==> src/rtl/alu_sequencer_pkg.sv <==
// Shared definitions for the ALU sequencer: widths, opcodes, instruction fields and FSM encodings.
// The opcode values double as the ALU mode encoding, so both sides agree by construction.
package alu_sequencer_pkg;

    localparam int unsigned DW   = 8;
    localparam int unsigned NREG = 4;
    localparam int unsigned AW   = $clog2(NREG);
    localparam int unsigned IW   = 16;

    localparam logic [2:0] OP_ADD   = 3'd0;
    localparam logic [2:0] OP_SUB   = 3'd1;
    localparam logic [2:0] OP_AND   = 3'd2;
    localparam logic [2:0] OP_OR    = 3'd3;
    localparam logic [2:0] OP_NOT   = 3'd4;
    localparam logic [2:0] OP_XOR   = 3'd5;
    localparam logic [2:0] OP_LOADI = 3'd6;
    localparam logic [2:0] OP_ILL   = 3'd7;

    localparam int unsigned OP_LSB  = 13;
    localparam int unsigned RD_LSB  = 11;
    localparam int unsigned RS1_LSB = 9;
    localparam int unsigned RS2_LSB = 7;
    localparam int unsigned IMM_LSB = 0;

    localparam logic [1:0] ST_IDLE   = 2'd0;
    localparam logic [1:0] ST_DECODE = 2'd1;
    localparam logic [1:0] ST_EXEC   = 2'd2;
    localparam logic [1:0] ST_WB     = 2'd3;

    typedef struct packed {
        logic [2:0]    op;
        logic [AW-1:0] rd;
        logic [AW-1:0] rs1;
        logic [AW-1:0] rs2;
        logic [DW-1:0] imm;
    } instr_t;

    // imm deliberately overlaps the rs2 LSB.
    function automatic instr_t decode(input logic [IW-1:0] raw);
        instr_t d;
        d.op  = raw[OP_LSB  +: 3];
        d.rd  = raw[RD_LSB  +: AW];
        d.rs1 = raw[RS1_LSB +: AW];
        d.rs2 = raw[RS2_LSB +: AW];
        d.imm = raw[IMM_LSB +: DW];
        return d;
    endfunction

    function automatic logic is_alu_op(input logic [2:0] op);
        logic r;
        case (op)
            OP_ADD, OP_SUB, OP_AND, OP_OR, OP_NOT, OP_XOR: r = 1'b1;
            default:                                       r = 1'b0;
        endcase
        return r;
    endfunction

endpackage

==> src/rtl/alu_sequencer_if.sv <==
// Instruction handshake, ALU drive/result bus and status flags between fetch/ALU and sequencer.
interface alu_sequencer_if;
    import alu_sequencer_pkg::*;

    logic          instr_valid;
    logic          instr_ready;
    logic [IW-1:0] instr;
    logic [2:0]    alu_mode;
    logic [DW-1:0] alu_a;
    logic [DW-1:0] alu_b;
    logic [DW-1:0] alu_out;
    logic          done;
    logic          err;
    logic          busy;

    modport slave (
        input  instr_valid, instr, alu_out,
        output instr_ready, alu_mode, alu_a, alu_b, done, err, busy
    );

    modport master (
        output instr_valid, instr, alu_out,
        input  instr_ready, alu_mode, alu_a, alu_b, done, err, busy
    );

endinterface

==> src/rtl/regfile_4x8.sv <==
// Register file: two async operand read ports, async debug read, one sync write, sync clear on rst.
module regfile_4x8
    import alu_sequencer_pkg::*;
(
    input  logic          clk,
    input  logic          rst,
    input  logic          we,
    input  logic [AW-1:0] waddr,
    input  logic [DW-1:0] wdata,
    input  logic [AW-1:0] raddr1,
    output logic [DW-1:0] rdata1,
    input  logic [AW-1:0] raddr2,
    output logic [DW-1:0] rdata2,
    input  logic [AW-1:0] dbg_addr,
    output logic [DW-1:0] dbg_data
);

    logic [DW-1:0] mem_q [NREG];

    always_ff @(posedge clk) begin
        if (rst) begin
            for (int i = 0; i < NREG; i++) mem_q[i] <= '0;
        end else if (we) begin
            mem_q[waddr] <= wdata;
        end
    end

    assign rdata1   = mem_q[raddr1];
    assign rdata2   = mem_q[raddr2];
    assign dbg_data = mem_q[dbg_addr];

endmodule

==> src/rtl/alu_sequencer.sv <==
// Issue side of the 8-bit ALU: accepts one instruction at a time, drives the ALU and writes back.
module alu_sequencer
    import alu_sequencer_pkg::*;
(
    input  logic           clk,
    input  logic           rst,
    alu_sequencer_if.slave bus,
    input  logic [AW-1:0]  dbg_addr,
    output logic [DW-1:0]  dbg_data
);

    logic [1:0]    state_q;
    logic [IW-1:0] instr_q;
    logic [DW-1:0] result_q;
    logic [2:0]    alu_mode_q;
    logic [DW-1:0] alu_a_q;
    logic [DW-1:0] alu_b_q;
    logic          done_q;
    logic          err_q;
    logic [DW-1:0] rdata1;
    logic [DW-1:0] rdata2;
    logic          rf_we;
    instr_t        dec;

    assign dec   = decode(instr_q);
    assign rf_we = (state_q == ST_WB);

    regfile_4x8 u_regfile (
        .clk      (clk),
        .rst      (rst),
        .we       (rf_we),
        .waddr    (dec.rd),
        .wdata    (result_q),
        .raddr1   (dec.rs1),
        .rdata1   (rdata1),
        .raddr2   (dec.rs2),
        .rdata2   (rdata2),
        .dbg_addr (dbg_addr),
        .dbg_data (dbg_data)
    );

    always_ff @(posedge clk) begin
        if (rst) begin
            state_q    <= ST_IDLE;
            instr_q    <= '0;
            result_q   <= '0;
            alu_mode_q <= '0;
            alu_a_q    <= '0;
            alu_b_q    <= '0;
            done_q     <= 1'b0;
            err_q      <= 1'b0;
        end else begin
            done_q <= 1'b0;
            case (state_q)
                ST_IDLE: begin
                    if (bus.instr_valid) begin
                        instr_q <= bus.instr;
                        state_q <= ST_DECODE;
                    end
                end
                ST_DECODE: begin
                    if (is_alu_op(dec.op)) begin
                        alu_mode_q <= dec.op;
                        alu_a_q    <= rdata1;
                        alu_b_q    <= rdata2;
                        state_q    <= ST_EXEC;
                    end else if (dec.op == OP_LOADI) begin
                        result_q <= dec.imm;
                        state_q  <= ST_WB;
                    end else begin
                        err_q   <= 1'b1;
                        done_q  <= 1'b1;
                        state_q <= ST_IDLE;
                    end
                end
                // Operands were registered last edge, so the ALU has had a full cycle to settle.
                ST_EXEC: begin
                    result_q <= bus.alu_out;
                    state_q  <= ST_WB;
                end
                ST_WB: begin
                    done_q  <= 1'b1;
                    state_q <= ST_IDLE;
                end
                default: state_q <= ST_IDLE;
            endcase
        end
    end

    assign bus.instr_ready = (state_q == ST_IDLE) && !rst;
    assign bus.busy        = (state_q != ST_IDLE);
    assign bus.alu_mode    = alu_mode_q;
    assign bus.alu_a       = alu_a_q;
    assign bus.alu_b       = alu_b_q;
    assign bus.done        = done_q;
    assign bus.err         = err_q;

endmodule

==> src/flat_wrapper.sv <==
// flat-port wrapper written by rule: the top's interface ports become plain ports
module alu_sequencer_flat import alu_sequencer_pkg::*;
  (clk, rst, dbg_addr, dbg_data, bus_instr_valid, bus_instr, bus_alu_out, bus_instr_ready, bus_alu_mode, bus_alu_a, bus_alu_b, bus_done, bus_err, bus_busy);
  alu_sequencer_if bus_i ();
  input  logic clk;
  input  logic rst;
  input  logic [AW-1:0] dbg_addr;
  output logic [DW-1:0] dbg_data;
  input wire logic [$bits(bus_i.instr_valid)-1:0] bus_instr_valid;
  input wire logic [$bits(bus_i.instr)-1:0] bus_instr;
  input wire logic [$bits(bus_i.alu_out)-1:0] bus_alu_out;
  output wire logic [$bits(bus_i.instr_ready)-1:0] bus_instr_ready;
  output wire logic [$bits(bus_i.alu_mode)-1:0] bus_alu_mode;
  output wire logic [$bits(bus_i.alu_a)-1:0] bus_alu_a;
  output wire logic [$bits(bus_i.alu_b)-1:0] bus_alu_b;
  output wire logic [$bits(bus_i.done)-1:0] bus_done;
  output wire logic [$bits(bus_i.err)-1:0] bus_err;
  output wire logic [$bits(bus_i.busy)-1:0] bus_busy;
  assign bus_i.instr_valid = bus_instr_valid;
  assign bus_i.instr = bus_instr;
  assign bus_i.alu_out = bus_alu_out;
  assign bus_instr_ready = bus_i.instr_ready;
  assign bus_alu_mode = bus_i.alu_mode;
  assign bus_alu_a = bus_i.alu_a;
  assign bus_alu_b = bus_i.alu_b;
  assign bus_done = bus_i.done;
  assign bus_err = bus_i.err;
  assign bus_busy = bus_i.busy;
  alu_sequencer u_core (.clk(clk), .rst(rst), .bus(bus_i), .dbg_addr(dbg_addr), .dbg_data(dbg_data));
endmodule
==> config.mk <==
export PLATFORM = ihp-sg13g2
export DESIGN_NAME = alu_sequencer_flat
export DESIGN_NICKNAME = d
export VERILOG_FILES = /design/src/rtl/alu_sequencer_pkg.sv /design/src/rtl/alu_sequencer_if.sv /design/src/rtl/regfile_4x8.sv /design/src/rtl/alu_sequencer.sv /design/src/flat_wrapper.sv
export SDC_FILE = /design/constraint.sdc
export NUM_CORES = 1
export LEC_CHECK = 0
export BUFFER_PORTS_ARGS = -buffer_cell sg13g2_buf_4
export CAP_MARGIN = 10
export CORE_ASPECT_RATIO = 2
export CORE_MARGIN = 20
export CORE_UTILIZATION = 57
export CTS_BUF_LIST = sg13g2_buf_4
export CTS_CLUSTER_SIZE = 7
export DETAILED_ROUTE_END_ITERATION = 16
export PLACE_DENSITY = 0.81
export SYNTH_ARGS = -nofsm -noshare
export SYNTH_HDL_FRONTEND = slang
export SYNTH_SLANG_ARGS = --single-unit
==> constraint.sdc <==
create_clock -name clk -period 1.6 [get_ports clk]
set_input_delay 0.16 -clock clk [delete_from_list [all_inputs] [get_ports clk]]
set_output_delay 0.16 -clock clk [all_outputs]
set_load 0.02 [all_outputs]
== Word level (Yosys, flattened, before mapping) ==
Memory sizes are Yosys's and may differ from the RTL's. A register that Yosys moved wholly into a read port is not among the register bits.
Index checks and enable logic that the tools add are counted.
Cells by class
  equality and inequality tests: 12
  muxes and demuxes: 21
  bitwise gates (word level): 2
  reductions and logical operators: 12
Operators by type and width (count)
  two-way mux 8 bit: 3
  case mux 8 bit (2 select lines): 1
  two-way mux 1 bit: 11
  equality test 3 bit, second input constant: 3
  two-way mux 2 bit: 4
  case mux 2 bit (4 select lines): 1
  OR reduction 8 bit: 1
  equality test 3 x 2 -> 1 bit, second input constant: 2
  AND reduction 3 bit: 2
  OR reduction 6 bit: 1
  equality test 2 bit, second input constant: 2
  inequality test 2 bit, second input constant: 2
  AND reduction 2 bit: 2
  nonzero test 2 bit: 2
  equality test 3 x 1 -> 1 bit, second input constant: 1
  logical NOT 3 bit: 1
  equality test 2 x 1 -> 1 bit, second input constant: 1
  logical NOT 2 bit: 1
  inequality test 2 x 1 -> 1 bit, second input constant: 1
  inverter 1 bit: 2
  case mux 1 bit (2 select lines): 1
  logical AND 1 bit: 1
  logical NOT 1 bit: 1
Storage, ports and cells
  register bits: 31
  RAM bits: 32
  input bits: 29
  output and inout bits: 31
  logic and storage cells: 54
  memories kept: 1
Memories
  u_core.u_regfile.mem_q: words 4, width 8, rd ports 3, clocked after Yosys merged registers in 2, write ports 4, RTL line regfile_4x8.sv:18  | logic [DW-1:0] mem_q [NREG];

== Longest topological paths before layout ==
Gate-level depths: netlist of run 1.
  word-level depth: 7
  gate-level depth with buffers: 6
  depth with buffers taken out: 4

== By module ==
Synthesis of run 1 repeated with hierarchy kept, for this count alone.
Unflattened totals
  cell total of the unflattened synthesis: 384
  area, all modules: 7635.0 um2
Modules (own cells, without submodules)
  alu_sequencer: times used 1, cells each 224, area each 3926.4 um2
  regfile_4x8: times used 1, cells each 160, area each 3708.6 um2

== Worst setup path before layout of run 1 ==
OpenSTA, ideal clock, no wires.
  kind: reg2reg
  from: reg u_core.state_q[1]
  to: mem u_core.u_regfile.mem_q[0][6]
  library setup time: 127 ps
  arrival time: 824 ps
  data required time: 1473 ps
  path slack: 649 ps
  cell stages (with the launch flop): 6
  buffers on the path: 1
  period minus slack after synthesis: 951 ps
  cell sequence: dfrbpq_1 nand2_2 nor4_2 buf_8 nand2_2 o21ai_1
RTL lines
  start: declaration: RTL line alu_sequencer.sv:12  | logic [1:0] state_q;
  start signal: assignment: RTL line alu_sequencer.sv:44  | state_q <= ST_IDLE;
  start signal: assignment: RTL line alu_sequencer.sv:58  | state_q <= ST_DECODE;
  start signal: assignment: RTL line alu_sequencer.sv:66  | state_q <= ST_EXEC;
  end: declaration: RTL line regfile_4x8.sv:18

==> impl_results.md, run 1 <==
* Status: complete, but fails checks
* Failing checks: fanout limit
* H-Tree Depth at 4
* Reg2reg end: u_core.u_regfile.mem_q[2][7]
* Worst-case clock buffer depth at 2
* Post-DRT Antenna Nets at 0
* Hpwl dp at approximately 10 mm
* Number of diodes at 0
* Final worst-path cycle share at 0.737
* WS Path Type: reg -> reg
* Commonest cells after routing, fill and taps aside: 87 x nand2_1, 79 x dfrbpq_1, 79 x tiehi, 76 x buf_4, 42 x o21ai_1
* Critical Path End Type: flop
* Combinational Power Share at 0.080
* Worst slew pin tran at ~320 ps
* Placer Congestion at between 0.5 and 0.6
* GR Util All Layers at 0.0771
* IO Pins at 60
* Setup Total Neg Slack at 0 ps
* Clk Latency, worst-skew pair at just under 300 ps
* WL final at between 10 and 15 mm
* Critical Path RT at 1760 ps
* Tmin final at about 1200 ps
* Share of cells above drive strength 1 at 0.166
* Int Power at approximately 3.3 mW
* Vias in the first global route at 3030
* Post-Syn Area at approximately 0.0073 mm²
* Sequential Power Share at 0.711
* Die X at ~120 µm
* First-pass GRT wire length at 19.9 mm
* Max-Cap Viols at 0
* Cell variety after synth at 26
* CTS tree: built
* Slowest cell delay on critical path at about 270 ps
* Hold path depth at 3
* Clock slew at reported path FFs at around 50 ps
* Initial antenna violation count at 0
* R2R Setup Slk at ~420 ps
* Chip height at 200 µm
* Crit path DAT at between 1000 and 1500 ps
* Synthesized area per cell at 18.4 µm²
* Largest net degree at the start of global routing at 17
* Type of the most critical hold path: in -> reg
* Setup-failing EPs final at 0
* Port Buf Inserts at between 50 and 60
* Sw power at 607 µW
* FMAX at roughly 850 MHz
* Max IR drop VDD at 4.91 mV
* CTS buffer count at 17
* Total number of vias at between 3000 and 4000
* Post-DP Area at roughly 0.0087 mm²
* Utilization after layout at 0.725
* Max-slew violation count at 0
* CP top delay family: simple AND/OR/NAND/NOR gates
* Initial drt markers at between 150 and 200
* Worst Reg-to-Reg Cells at 5
* CTS sink cnt at slightly below 80
* WL/cell at approximately 22 µm
* Hold Slack at approximately 31 ps
* Layout Skew at ~7.6 ps
* First-pass DRT Iterations at 4
* Area of the multi-input gates at 0.00304 mm²
* PwrDens at between 400 and 500 mW/mm²
* Final Cell Area at approximately 0.009 mm²
* Area Overhead vs Synth at 22.5%
* Worst reg2reg startpoint: u_core.state_q[1]
* Register area at roughly 0.0039 mm²
* # resized after CTS at 0
* Gr ovfl total at 0
* Net count reported at finish at between 500 and 600
* Startpoint Class: flop
* Postcts setup bufs at 0
* Seq cells post-synth at between 70 and 80
* Hold_buf cts at 0
* CP bufs+invs at 1
* Row count at 41
* Post-route DRC at 0
* Sequential-to-total area share from yosys stat at 0.530
* Hold_sp: bus_instr[12]
* Clock power frac at 0.209
* Final Hold Vio Count at 0
* # fillers at roughly 600
* Hold Path Sink: u_core.instr_q[12]
* Worst slew margin at 0.874
* Stages on worst setup path at 5
* Crit path cell chain: nand2_2 -> nor4_2 -> buf_1 -> nand2_1 -> o21ai_1
* Warnings from Yosys at 1
* Slowest-stage cell, CP: dfrbpq_1
* Max-fanout violation count at 1
* Commonest non-fill, non-tap cell in the layout: nand2_1
* DR vias/cell at about 5.4
* Root buffer cell: buf_4
* RSZ-0062 raised after global routing: false
* Sw frac at 0.156
* # Taps at 0
* Die ar. at between 0.02 and 0.025 mm²
* Worst-path maximum fanout at 8
* Initial Util at 0.592
* Syn Inst Count at 397
* Leakage at 253 nW
* Core Area at between 0.01 and 0.015 mm²
power groups by stage:
stage          sequential [mW]  clock (mW)  combinational [mW]
2_1_floorplan             2.79           0               0.225
3_3_place_gp              2.80           0               0.304
3_5_place_dp              2.80           0               0.311
4_1_cts                   2.77       0.832               0.311
5_1_grt                   2.77       0.909               0.338
6_report                  2.77       0.813               0.313
logic make-up after synthesis:
group,count (synthesis),synth area share
simple gates,175,0.202
flops,79,0.530
compound gates,71,0.0889
buf+inv,47,0.0529
mux,24,0.125
other cells,1,0.000993
registers in the layout, indices dropped and copies added (netlist names):
| signal | cells |
|---|---|
| u_core.u_regfile.mem_q | 32 |
| u_core.instr_q | 16 |
| u_core.bus.alu_a | 8 |
| u_core.bus.alu_b | 8 |
| u_core.result_q | 8 |
| u_core.bus.alu_mode | 3 |
| u_core.state_q | 2 |
| u_core.bus.done | 1 |
| u_core.bus.err | 1 |
layer usage:
metal	wire length, µm	GRT usage
Metal2	7730	0.227
Metal3	4520	0.0977
Metal4	248	0.000398
Metal5	0	0
worst max path at each step:
stage                           start                      endpoint
finish              u_core.state_q[1]  u_core.u_regfile.mem_q[2][7]
global route        u_core.state_q[1]  u_core.u_regfile.mem_q[0][0]
CTS                 u_core.state_q[1]  u_core.u_regfile.mem_q[2][7]
detailed placement  u_core.state_q[1]  u_core.u_regfile.mem_q[2][7]
global placement    u_core.state_q[1]  u_core.u_regfile.mem_q[2][1]
floorplan           u_core.state_q[1]  u_core.u_regfile.mem_q[0][6]
cell usage after synthesis (all sizes together):
master | n | area share
dfrbpq | 79 | 0.53
nor2 | 23 | 0.023
a21oi | 29 | 0.037
or3 | 1 | 0.0017
inv | 22 | 0.016
buf | 25 | 0.037
nor2b | 2 | 0.0030
nand4 | 1 | 0.0015
mux4 | 24 | 0.13
o21ai | 42 | 0.052
nand3 | 2 | 0.0025
nand2 | 95 | 0.098
nor3 | 12 | 0.017
nand2b | 26 | 0.032
nor4 | 11 | 0.021
tiehi | 1 | 0.00099
or2 | 1 | 0.0012
and2 | 1 | 0.0012
worst reg2reg max path, stage by stage (launching register included):
cell and delay [ps]:
dfrbpq_1 270, nand2_2 140, nor4_2 260, buf_1 230, nand2_1 90, o21ai_1 50
through the flow:
stage | std cells | power, mW | setup WS (ps)
after floorplan | 475 | 3.02 | 649
after global placement | 541 | 3.10 | 517
after detailed placement | 541 | 3.11 | 452
after CTS | 559 | 3.91 | 434
after global routing | 559 | 4.02 | 313
final | 559 | 3.90 | 420
final cells by class:
cell class	instances	area share
clock buffer	17	0.0276
clock inverter	1	0.000608
tie	79	0.0641
inverter	22	0.0134
multi-input combinational	270	0.340
timing repair buffer	91	0.122
sequential	79	0.432
No activity file was read; power rests on OpenSTA's default activity.
==> inputs of run 2 (changes only) <==
clock period = 1.1 ns   (was 1.6 ns; I/O delays follow)
==> impl_results.md, run 2 (synthesis gave the netlist of run 1 again) <==
* Utilization after layout at 0.775 (was 0.725)
* # fillers at 551 (was 594)
* Final Cell Area at 0.00957 mm² (was 0.00895 mm²)
* Sw frac at 0.156 (about the same)
* Tmin final at 1030 ps (was 1180 ps)
* Chip height at 200 µm (unchanged)
* WL/cell at 22.2 µm (was 22.4 µm)
* Area of the multi-input gates at 0.00305 mm² (was 0.00304 mm²)
* Sw power at 893 µW (was 607 µW)
* First-pass GRT wire length at 20.3 mm (was 19.9 mm)
* Slowest cell delay on critical path at 280 ps (was 270 ps)
* Worst-case clock buffer depth at 2 (unchanged)
* Hpwl dp at 10.5 mm (about the same)
* Critical Path RT at 1260 ps (was 1760 ps)
* GR Util Metal2 at 0.239 (was 0.227)
* Finished Layout Cells at 597 (was 559)
* Hold path depth at 3 (unchanged)
* Max-fanout violation count at 1 (unchanged)
* Commonest cells after routing, fill and taps aside: 87 x nand2_1, 79 x tiehi, 78 x dfrbpq_1, 77 x buf_4, 42 x o21ai_1 (was 87 x nand2_1, 79 x dfrbpq_1, 79 x tiehi, 76 x buf_4, 42 x o21ai_1)
* Largest net degree at the start of global routing at 17 (unchanged)
* Total number of vias at 3225 (was 3043)
* Root buffer cell: buf_4 (unchanged)
* Metal4 Use GR at 0.000995 (was 0.000398)
* Core Area at 0.0123 mm² (unchanged)
* Final worst-path cycle share at 0.935 (was 0.737)
* Top reg by flops: u_core.u_regfile.mem_q (unchanged)
* Post-route DRC at 0 (unchanged)
* CTS buffer count at 17 (unchanged)
* Initial antenna violation count at 0 (unchanged)
* First-pass DRT Iterations at 4 (unchanged)
* Port Buf Inserts at 59 (unchanged)
* Max-Cap Viols at 0 (unchanged)
* PwrDens at 600 mW/mm² (was 435 mW/mm²)
* Share of cells above drive strength 1 at 0.188 (was 0.166)
* CP top delay family: simple AND/OR/NAND/NOR gates (unchanged)
* FMAX at 972 MHz (was 848 MHz)
* Startpoint Class: flop (unchanged)
* DR vias/cell at 5.40 (was 5.44)
* Sequential Power Share at 0.701 (was 0.711)
* RSZ-0062 raised after global routing: true (was false)
* Initial drt markers at 157 (was 155)
* WL final at 13.2 mm (was 12.5 mm)
* Net count reported at finish at 627 (was 589)
* Failing checks: fanout limit (unchanged)
* Hold Slack at 22.7 ps (was 31.3 ps)
* Max-slew violation count at 0 (unchanged)
* GR Util All Layers at 0.0788 (was 0.0771)
* Crit path cell chain: nand2_2 -> nor4_2 -> buf_8 -> nand2_1 -> o21ai_1 (was nand2_2 -> nor4_2 -> buf_1 -> nand2_1 -> o21ai_1)
* Reg2reg end: u_core.u_regfile.mem_q[1][1] (was u_core.u_regfile.mem_q[2][7])
* Final Hold Vio Count at 0 (unchanged)
* Area Overhead vs Synth at 30.9% (was 22.5%)
* Post-DRT Antenna Nets at 0 (unchanged)
* Inst Count DP at 553 (was 541)
* Max IR drop VDD at 7.93 mV (was 4.91 mV)
* Die ar. at 0.0240 mm² (unchanged)
* Row count at 41 (unchanged)
* Slowest-stage cell, CP: nor4_2 (was dfrbpq_1)
* Gr ovfl total at 0 (unchanged)
* Setup Total Neg Slack at 0 ps (unchanged)
* Hold_sp: bus_alu_out[5] (was bus_instr[12])
* Crit path DAT at 1190 ps (was 1340 ps)
* Worst slew margin at 0.870 (was 0.874)
* CTS tree: built (unchanged)
* Max FFs per register at 32 (unchanged)
* Type of the most critical hold path: in -> reg (unchanged)
* Placer Congestion at 0.516 (was 0.515)
* Int Power at 4.85 mW (was 3.29 mW)
* Critical Path End Type: flop (unchanged)
* Initial Util at 0.592 (unchanged)
* Clk Latency, worst-skew pair at 290 ps (about the same)
* CP bufs+invs at 1 (unchanged)
* Register area at 0.00387 mm² (about the same)
* Worst slew pin tran at 327 ps (was 316 ps)
* Hold Path Sink: u_core.result_q[5] (was u_core.instr_q[12])
* Worst Reg-to-Reg Cells at 5 (unchanged)
* Post-DP Area at 0.00886 mm² (was 0.00870 mm²)
* GRT busiest layer: Metal2 (unchanged)
* Top Registers: u_core.u_regfile.mem_q: 32 flops, u_core.instr_q: 16 flops (unchanged)
* Commonest non-fill, non-tap cell in the layout: nand2_1 (unchanged)
* # Taps at 0 (unchanged)
* Layout Skew at 6.33 ps (was 7.60 ps)
* WS Path Type: reg -> reg (unchanged)
* Vias in the first global route at 3099 (was 3030)
* Leakage at 232 nW (was 253 nW)
* CTS sink cnt at 79 (unchanged)
* Worst reg2reg startpoint: u_core.state_q[1] (unchanged)
* H-Tree Depth at 4 (unchanged)
* Clock slew at reported path FFs at 40 ps (was 50 ps)
* Status: complete, but fails checks (unchanged)
* Die X at 120 µm (unchanged)
* Metal3 Use GR at 0.0938 (was 0.0977)
* Worst-path maximum fanout at 8 (unchanged)
* IO Pins at 60 (unchanged)
* Combinational Power Share at 0.095 (was 0.080)
* Clock power frac at 0.204 (was 0.209)
* Setup-failing EPs final at 0 (unchanged)
* Number of diodes at 0 (unchanged)
* R2R Setup Slk at 70 ps (was 420 ps)
## run 2: cell types whose count changed in the layout (fill, tap and decap cells not counted), sizes merged
cell         before  now
buf             108  123
dlygate4sd3       0   23
## run 2: layout make-up
type                    count  share of cell area
clock buffers              17              0.0258
inverters                  22              0.0127
clock inverters             1            0.000569
flip-flops and latches     79               0.405
tie cells                  79              0.0599
multi-input cells         270               0.319
repair buffers            129               0.177
## run 2: layer usage
layer,part of all wire,up-vias,wire length [µm]
Metal1,-,1762,-
Metal2,0.63,1398,8270
Metal3,0.34,65,4540
Metal4,0.031,0,416
Metal5,0,-,0
## run 2: how the worst max path moves through the flow
| stage | from | endpoint | slack, ps | depth (start not counted) |
|---|---|---|---|---|
| 6_report | u_core.state_q[1] | u_core.u_regfile.mem_q[1][1] | 70 | 5 |
| 5_1_grt | u_core.state_q[0] | bus_instr_ready | -9 | 5 |
| 4_1_cts | u_core.instr_q[12] | u_core.u_regfile.mem_q[2][1] | 3 | 5 |
| 3_5_place_dp | u_core.instr_q[12] | u_core.u_regfile.mem_q[2][7] | 20 | 5 |
| 3_3_place_gp | u_core.instr_q[12] | u_core.u_regfile.mem_q[2][7] | 60 | 5 |
| 2_1_floorplan | u_core.state_q[1] | u_core.u_regfile.mem_q[0][6] | 150 | 5 |
## run 2: worst min-delay path, cell delays in order
cell and delay, ps:
buf_4 60, nor2_1 60, nor4_1 50
## run 2: through the flow
| stage | setup WS (ps) | power [mW] |
|---|---|---|
| 6_report | 71.2 | 5.74 |
| 5_1_grt | -8.89 | 5.94 |
| 4_1_cts | 2.75 | 5.74 |
| 3_5_place_dp | 17.5 | 4.54 |
| 3_3_place_gp | 60.1 | 4.53 |
| 2_1_floorplan | 149 | 4.39 |
## run 2: power by group through the flow
| stage | Combinational (mW) | Clock [mW] | Sequential, mW |
|---|---|---|---|
| floorplan | 0.327 | 0 | 4.06 |
| global placement | 0.464 | 0 | 4.07 |
| detailed placement | 0.472 | 0 | 4.07 |
| CTS | 0.515 | 1.21 | 4.02 |
| global route | 0.585 | 1.33 | 4.02 |
| finish | 0.543 | 1.17 | 4.02 |
## run 2: what timing repair did
item	CTS	global route
endpoints found under the hold margin	18	5
resized for setup	1	7
setup endpoints to repair	1	29
setup buffers	0	3
pin swaps	0	3
hold buffers	18	5
==> inputs of run 3 (changes only) <==
PLACE_DENSITY = not set   (was 0.81)
PLACE_DENSITY_LB_ADDON = 0.05   (was not set)
RECOVER_POWER = 50   (was not set)
==> impl_results.md, run 3 (synthesis gave the netlist of run 1 again) <==
* Status: complete, but fails checks (unchanged)
* Failing checks: fanout limit (unchanged)
* Worst slew pin tran at 248 ps (was 327 ps)
* Area of the multi-input gates at 0.00305 mm² (unchanged)
* # fillers at 542 (was 551)
* Tmin final at 1010 ps (was 1030 ps)
* Row count at 41 (unchanged)
* Share of cells above drive strength 1 at 0.138 (was 0.188)
* Critical Path RT at 990 ps (was 1260 ps)
* Commonest cells after routing, fill and taps aside: 87 x nand2_1, 79 x tiehi, 77 x dfrbpq_1, 57 x buf_1, 50 x buf_4 (was 87 x nand2_1, 79 x tiehi, 78 x dfrbpq_1, 77 x buf_4, 42 x o21ai_1)
* Metal3 Use GR at 0.100 (was 0.0938)
* Metal4 Use GR at 0 (was 0.000995)
* RSZ-0062 raised after global routing: false (was true)
* CTS tree: built (unchanged)
* FMAX at 986 MHz (was 972 MHz)
* Largest net degree at the start of global routing at 17 (unchanged)
* Top reg by flops: u_core.u_regfile.mem_q (unchanged)
* Commonest non-fill, non-tap cell in the layout: nand2_1 (unchanged)
* Total number of vias at 3216 (was 3225)
* Inst Count DP at 551 (was 553)
* Max-fanout violation count at 1 (unchanged)
* Max FFs per register at 32 (unchanged)
* Utilization after layout at 0.747 (was 0.775)
* Worst reg2reg startpoint: u_core.state_q[1] (unchanged)
* Final Cell Area at 0.00922 mm² (was 0.00957 mm²)
* GRT busiest layer: Metal2 (unchanged)
* Setup Total Neg Slack at 0 ps (unchanged)
* Slowest-stage cell, CP: dfrbpq_2 (was nor4_2)
* Die ar. at 0.0240 mm² (unchanged)
* First-pass GRT wire length at 20.5 mm (was 20.3 mm)
* Setup-failing EPs final at 0 (unchanged)
* Worst-case clock buffer depth at 2 (unchanged)
* Tot Pwr at 5.72 mW (was 5.74 mW)
* Area Overhead vs Synth at 26.2% (was 30.9%)
* CTS buffer count at 17 (unchanged)
* Post-route DRC at 0 (unchanged)
* Initial drt markers at 191 (was 157)
* Top Registers: u_core.u_regfile.mem_q: 32 flops, u_core.instr_q: 16 flops (unchanged)
* Post-DP Area at 0.00886 mm² (about the same)
* Clk Latency, worst-skew pair at 300 ps (was 290 ps)
* GR Util All Layers at 0.0785 (was 0.0788)
* WL final at 13.1 mm (was 13.2 mm)
* Port Buf Inserts at 59 (unchanged)
* Chip height at 200 µm (unchanged)
* Slowest cell delay on critical path at 210 ps (was 280 ps)
* GR Util Metal2 at 0.230 (was 0.239)
* Max-slew violation count at 0 (unchanged)
* WS Path Type: reg -> out (was reg -> reg)
* Crit path DAT at 900 ps (was 1190 ps)
* # Taps at 0 (unchanged)
* Finished Layout Cells at 588 (was 597)
* CP Launch Point: u_core.state_q[0] (was u_core.state_q[1])
* Core Area at 0.0123 mm² (unchanged)
* Clock slew at reported path FFs at 40 ps (about the same)
* IO Pins at 60 (unchanged)
* WL/cell at 22.2 µm (about the same)
* PwrDens at 621 mW/mm² (was 600 mW/mm²)
* Final Hold Vio Count at 0 (unchanged)
* Crit path cell chain: buf_2 -> nor2_2 -> inv_1 -> nor2_1 -> buf_4 (was nand2_2 -> nor4_2 -> buf_8 -> nand2_1 -> o21ai_1)
* Post-DRT Antenna Nets at 0 (unchanged)
* Initial antenna violation count at 0 (unchanged)
* Number of diodes at 0 (unchanged)
* Die X at 120 µm (unchanged)
* Type of the most critical hold path: in -> reg (unchanged)
* Worst slack at placement at 44.4 ps (was 17.5 ps)
* Hpwl dp at 10.3 mm (was 10.5 mm)
* Gr ovfl total at 0 (unchanged)
* Final worst setup slack at 86.1 ps (was 71.2 ps)
* Layout Skew at 9.34 ps (was 6.33 ps)
* Placer Congestion at 0.525 (was 0.516)
* Root buffer cell: buf_4 (unchanged)
* Initial Util at 0.592 (unchanged)
* Leakage at 247 nW (was 232 nW)
* CTS sink cnt at 79 (unchanged)
* Worst slew margin at 0.901 (was 0.870)
* Max-Cap Viols at 0 (unchanged)
* Register area at 0.00387 mm² (about the same)
* Max IR drop VDD at 7.09 mV (was 7.93 mV)
* Critical Path End Type: primary output (was flop)
* Worst-path maximum fanout at 5 (was 8)
* First-pass DRT Iterations at 4 (unchanged)
* Net count reported at finish at 618 (was 627)
* DR vias/cell at 5.47 (was 5.40)
* Final worst-path cycle share at 0.922 (was 0.935)
* H-Tree Depth at 4 (unchanged)
* Hold Slack at 18.5 ps (was 22.7 ps)
* Hold_sp: bus_alu_out[7] (was bus_alu_out[5])
* Startpoint Class: flop (unchanged)
* Vias in the first global route at 3132 (was 3099)
## run 3: repair_timing
| item | 4_1_cts | 5_1_grt |
|---|---|---|
| setup endpoints to repair | 1 | 29 |
| resized for setup | 1 | 8 |
| setup buffers | 0 | 1 |
| pin swaps | 0 | 1 |
| endpoints found under the hold margin | 16 | 2 |
| hold buffers | 16 | 2 |
## run 3: cell type report
type,count,area share
Clock buffer,17,0.0268
Clock inverter,1,0.000590
Inverter,22,0.0130
Multi-Input combinational cell,270,0.331
Sequential cell,79,0.420
Tie cell,79,0.0622
Timing Repair Buffer,120,0.147
## run 3: power breakdown
| group | switching, mW | total (mW) | internal [mW] |
|---|---|---|---|
| Combinational | 0.230 | 0.513 | 0.283 |
| Clock | 0.622 | 1.19 | 0.565 |
| Sequential | 0.0503 | 4.03 | 3.98 |
## run 3: worst paths after layout
path                                       end  slack [ps]  cells past startpoint
setup / recovery               bus_instr_ready          90                      5
hold / removal              u_core.result_q[7]          20                      3
hold reg to reg            u_core.bus.alu_a[3]         280                      2
setup reg to reg  u_core.u_regfile.mem_q[2][3]         100                      5
## run 3: routing by layer
| layer | share of wire | wire [µm] |
|---|---|---|
| Metal4 | 0.040 | 529 |
| Metal3 | 0.36 | 4750 |
| Metal5 | 0 | 0 |
| Metal2 | 0.60 | 7800 |
## run 3: critical path: cells and delay by family (launching register included)
kind | cells | cell delay, ps
buffers and inverters | 3 | 270
flip-flops | 1 | 210
AND/OR/NAND/NOR | 2 | 130
